## config.mk

```make
export PLATFORM = ihp-sg13g2
export DESIGN_NAME = cpu_sequencer
export DESIGN_NICKNAME = d
export VERILOG_FILES = /design/src/rtl/cpu_pkg.sv /design/src/rtl/ctl_decode.sv /design/src/rtl/cpu_sequencer.sv
export SDC_FILE = /design/constraint.sdc
export NUM_CORES = 1
export LEC_CHECK = 0
export BUFFER_PORTS_ARGS = -buffer_cell sg13g2_buf_2
export CAP_MARGIN = 20
export CORE_MARGIN = 24
export CORE_UTILIZATION = 35
export CTS_CLUSTER_SIZE = 6
export DETAILED_ROUTE_END_ITERATION = 10
export SLEW_MARGIN = 0
export SYNTH_ARGS = -nofsm -noshare
export SYNTH_HDL_FRONTEND = slang
export SYNTH_SLANG_ARGS = --single-unit
```

## constraint.sdc

```tcl
create_clock -name clk -period 0.99 [get_ports clk]
set_input_delay 0.099 -clock clk [delete_from_list [all_inputs] [get_ports clk]]
set_output_delay 0.099 -clock clk [all_outputs]
set_load 0.05 [all_outputs]
```

## src/rtl/cpu_pkg.sv

```systemverilog
// cpu_pkg: shared opcode/phase types and width defaults for the VeriRISC sequencer
package cpu_pkg;
    localparam int AW_DEF = 5;
    localparam int DW_DEF = 8;
    typedef enum logic [2:0] {HLT, SKZ, ADD, AND, XOR, LDA, STO, JMP} opcode_t;
    typedef enum logic [2:0] {
        INST_ADDR, INST_FETCH, INST_LOAD, IDLE, OP_ADDR, OP_FETCH, ALU_OP, STORE
    } phase_t;
endpackage

```

## src/rtl/ctl_decode.sv

```systemverilog
// ctl_decode: combinational map from (phase, opcode, zero, halt) to the control strobe set
module ctl_decode
    import cpu_pkg::*;
(
    input  phase_t  phase,
    input  opcode_t op,
    input  logic    zero,
    input  logic    halt,
    output logic    mem_read,
    output logic    mem_write,
    output logic    ld_ac,
    output logic    data_e,
    output logic    ld_ir,
    output logic    inc_pc,
    output logic    ld_pc,
    output logic    set_halt
);
    logic aluop, run, late;
    always_comb begin
        aluop     = op inside {ADD, AND, XOR, LDA};
        run       = !halt;
        late      = phase inside {ALU_OP, STORE};
        mem_read  = run && (phase inside {INST_FETCH, INST_LOAD, IDLE} ||
                            (aluop && phase inside {OP_FETCH, ALU_OP, STORE}));
        mem_write = run && op == STO && phase == STORE;
        ld_ac     = run && aluop && phase == STORE;
        data_e    = run && op == STO && late;
        ld_ir     = run && phase inside {INST_LOAD, IDLE};
        // SKZ skips by taking a second increment after the normal one
        inc_pc    = run && ((phase == OP_ADDR && op != HLT) ||
                            (phase == ALU_OP && op == SKZ && zero));
        ld_pc     = run && op == JMP && late;
        set_halt  = run && op == HLT && phase == OP_ADDR;
    end
endmodule

```

## src/rtl/cpu_sequencer.sv

```systemverilog
// cpu_sequencer: VeriRISC fetch/execute sequencer holding phase, PC, IR and halt state
module cpu_sequencer
    import cpu_pkg::*;
#(
    parameter int AW = AW_DEF,
    parameter int DW = DW_DEF
) (
    input  logic          clk,
    input  logic          rst_,
    input  logic [DW-1:0] mem_data_out,
    input  logic          zero,
    output logic [AW-1:0] mem_addr,
    output logic          mem_read,
    output logic          mem_write,
    output logic          ld_ac,
    output logic          data_e,
    output logic [2:0]    opcode,
    output logic [AW-1:0] pc,
    output logic          halt
);
    phase_t        phase_q, phase_d;
    logic [AW-1:0] pc_q, pc_d;
    logic [DW-1:0] ir_q, ir_d;
    logic          halt_q, halt_d;
    logic          ld_ir, inc_pc, ld_pc, set_halt;

    ctl_decode u_dec (
        .phase    (phase_q),
        .op       (opcode_t'(ir_q[DW-1:DW-3])),
        .zero     (zero),
        .halt     (halt_q),
        .mem_read (mem_read),
        .mem_write(mem_write),
        .ld_ac    (ld_ac),
        .data_e   (data_e),
        .ld_ir    (ld_ir),
        .inc_pc   (inc_pc),
        .ld_pc    (ld_pc),
        .set_halt (set_halt)
    );

    always_comb begin
        phase_d = halt_q ? phase_q : phase_t'(phase_q + 3'd1);
        pc_d    = ld_pc ? ir_q[AW-1:0] : inc_pc ? pc_q + AW'(1) : pc_q;
        ir_d    = ld_ir ? mem_data_out : ir_q;
        halt_d  = halt_q || set_halt;
    end

    always_ff @(posedge clk) begin
        if (!rst_) begin
            phase_q <= INST_ADDR;
            pc_q    <= '0;
            ir_q    <= '0;
            halt_q  <= 1'b0;
        end else begin
            phase_q <= phase_d;
            pc_q    <= pc_d;
            ir_q    <= ir_d;
            halt_q  <= halt_d;
        end
    end

    assign mem_addr = phase_q < OP_ADDR ? pc_q : ir_q[AW-1:0];
    assign opcode   = ir_q[DW-1:DW-3];
    assign pc       = pc_q;
    assign halt     = halt_q;
endmodule

```

==> impl_metrics.yaml <==
outcome:
  status: "finished, violations left"
  failed_checks: "negative setup slack"
worst_setup_path:
  reg2reg_depth: 6
  critPathArrivalTime_ps: 940
  r2r_slack_ps: -30
  cp_max_fo: 5
  crit_path_start_kind: "register"
  r2r_start: "phase_q[1]"
  r2r_end: "pc[4]"
  worst_setup_path_end_kind: "output port"
  cp_data_required_time_ps: 890
  criticalPathCategory: "register to output port"
timing:
  final.setup.worst_slack_ps: -48.7
  fanout_violations: 0
  max_clock_freq_mhz: 963
  rsz0062_at_grt: "yes"
  setup_viol: 6
  tightestPinTransition_ps: 173
  period_needed_ps: 1040
  clock_skew_ps: 4.69
  slew-limit-headroom_pct: 93.1
  hold_viol_final: 0
  post-route-period-util_pct: 105
  slew_violations: 0
detailed_routing:
  via_count: 1023
  wl_metal2_um: 2040
  drtIter0Drc: 78
  ant_nets: 0
  drcViolationCount: 0
  wl_metal4_um: 364
  vias_per_cell: 5.78
  avgRoutedWirePerCell_um: 23.9
  firstDrtPassIters: 4
  wl_um: 4230
  wl_metal3_um: 1820
global_route:
  grt_usage_pct: 3.90
  grt_overflow_total: 0
  antenna_found_initial: 0
  grt_pass1_wl_um: 6370
  grt_pass1_vias: 974
  grt_max_degree: 9
layout:
  syn_to_final_growth_pct: 34.2
  post_route_cells_drive_above_1_share_pct: 35.0
  final_nets: 187
  layout_common_cells: "28 x buf_2, 17 x tiehi, 13 x mux2_1, 13 x and2_1, 12 x buf_1"
  diodes: 0
  fin_cells: 177
  mostFrequentLayoutCell: "buf_2"
  fin_util_pct: 48.9
  nFillCells: 337
clock_network:
  htreeDepth: 2
  cts_hold_buffers: 0
  cts_tree: "built"
  cts_buffers: 5
  clkTransAtPathRegs_ps: 40
  clockBufferDepth: 2
  clock_latency_ps: 190
  clock-sinks: 17
  root_buffer: "buf_4"
place:
  dp_cells: 163
  dp_hpwl_um: 3250
  gp_congestion: 0.482
  port_buffers: 28
hold_path:
  holdPathStages: 3
  min_from: "mem_data_out[7]"
  hold_class: "input pin to register"
  holdPathEnd: "ir_q[7]"
synthesis:
  syn_avg_cell_area_um2: 17.2
  yosysTopAreaCell: "dfrbpq_1"
  ys_warn_count: 1
  synth_area_leaders: "dfrbpq_1 43%, mux2_1 12%, and2_1 7.0%"
  ys_ff_latch: 17
  syn_area_um2: 1950
  synthCells: 113
  synth_cell_type_count: 30
  synth_top_flop_cell: "dfrbpq_1"
  synth_top_area_share_pct: 42.8
  synth-seq-area-share_pct: 42.8
power_and_ir_drop:
  leakage_uw: 0.182
  peakVddDrop_mv: 5.54
  net-switching-power_uw: 373
  power_frac_comb_pct: 20.2
  pwr-share-seq_pct: 59.0
  p_sw_share_pct: 21.4
  clkPwrFrac_pct: 20.9
  power.density_nw_per_um2: 667
  power.internal_uw: 1370
floorplan:
  core-area_um2: 5340
  dieArea_um2: 15000
  die_w_um: 123
  die_y_um: 123
  start_util_pct: 36.4
  rows: 19
  io_pins: 29
  nWellTaps: 0
job:
  cap_violations: 0
## critical path, cell delays in order (launching register included)
cell	delay (ps)
dfrbpq_2	220
buf_8	90
nand4_1	120
nor2_2	90
and2_2	130
buf_8	90
## worst max-delay path by stage
stage,startpoint,to,slack [ps]
after floorplan,halt,mem_write,-20
after global routing,phase_q[2],mem_write,-120
after detailed placement,ir_q[7],pc[3],60
after global placement,ir_q[6],mem_write,80
final,phase_q[2],mem_write,-50
after CTS,phase_q[1],mem_write,-30
## state kept, by name, summed over array words and instances (netlist names)
name / count
halt: 1
pc: 5
phase_q: 3
ir_q: 8
## through the flow
step                      hold slack (ps)  worst slack [ps]  total power, µW  setup TNS, ps  area (µm²)
final                                 169             -48.7             1740           -117        2610
after global routing                  160              -116             1820           -734        2610
after CTS                             164             -30.0             1730          -30.0        2550
after detailed placement              348              58.3             1340              0        2370
after global placement                356              77.8             1330              0        2370
after floorplan                       298             -22.0             1250          -22.0        2080
## logic make-up (layout without fill, tap and decap cells)
family	Yosys count	after routing	synth area share [%]
multiplexers	13	13	12.1
flip-flops	17	17	42.8
AND/OR/NAND/NOR	58	58	31.1
AO/OA/AOI/OAI	11	11	6.72
other	1	17	0.373
XOR/XNOR	3	3	2.24
buffers and inverters	10	58	4.66
## layout make-up
type / instances / area (µm²) / share of cell area [%]
Clock buffer: 5 / 72.6 / 2.78
Timing Repair Buffer: 48 / 503 / 19.2
Inverter: 2 / 10.9 / 0.417
Clock inverter: 3 / 16.3 / 0.625
Tie cell: 17 / 123 / 4.73
Sequential cell: 17 / 844 / 32.3
Multi-Input combinational cell: 85 / 1040 / 39.9
## what timing repair did
action                     4_1_cts  5_1_grt
setup buffers                    3        3
gates cloned                     0        0
pin swaps                        4       12
setup endpoints to repair        9       21
gates resized for setup         14       12
## routing by layer
layer | track usage [%] | part of all wire, % | vias up
Metal1 | - | - | 526
Metal2 | 9.62 | 48 | 441
Metal3 | 6.17 | 43 | 56
Metal4 | 0.210 | 8.6 | 0
Metal5 | 0 | 0 | -
## cells in the mapped netlist (2+ instances only)
master	count
dfrbpq_1	17
and2_1	15
mux2_1	13
nor2_1	6
buf_1	5
nand2_1	5
a221oi_1	4
nand3_1	4
and3_1	3
buf_4	3
nand2b_1	3
nand4_1	3
nor3_1	3
o21ai_1	3
xnor2_1	3
a21oi_1	2
and4_1	2
inv_1	2
nand3b_1	2
nor2b_1	2
nor3_2	2
nor4_2	2
or4_1	2
## power groups by stage
stage	combinational (µW)	clock, µW	sequential, µW
floorplan	221	0	1030
global placement	303	0	1030
finish	351	364	1030
global route	378	410	1030
detailed placement	307	0	1030
CTS	330	374	1020
Note: power is estimated with default switching activity, not from simulation.
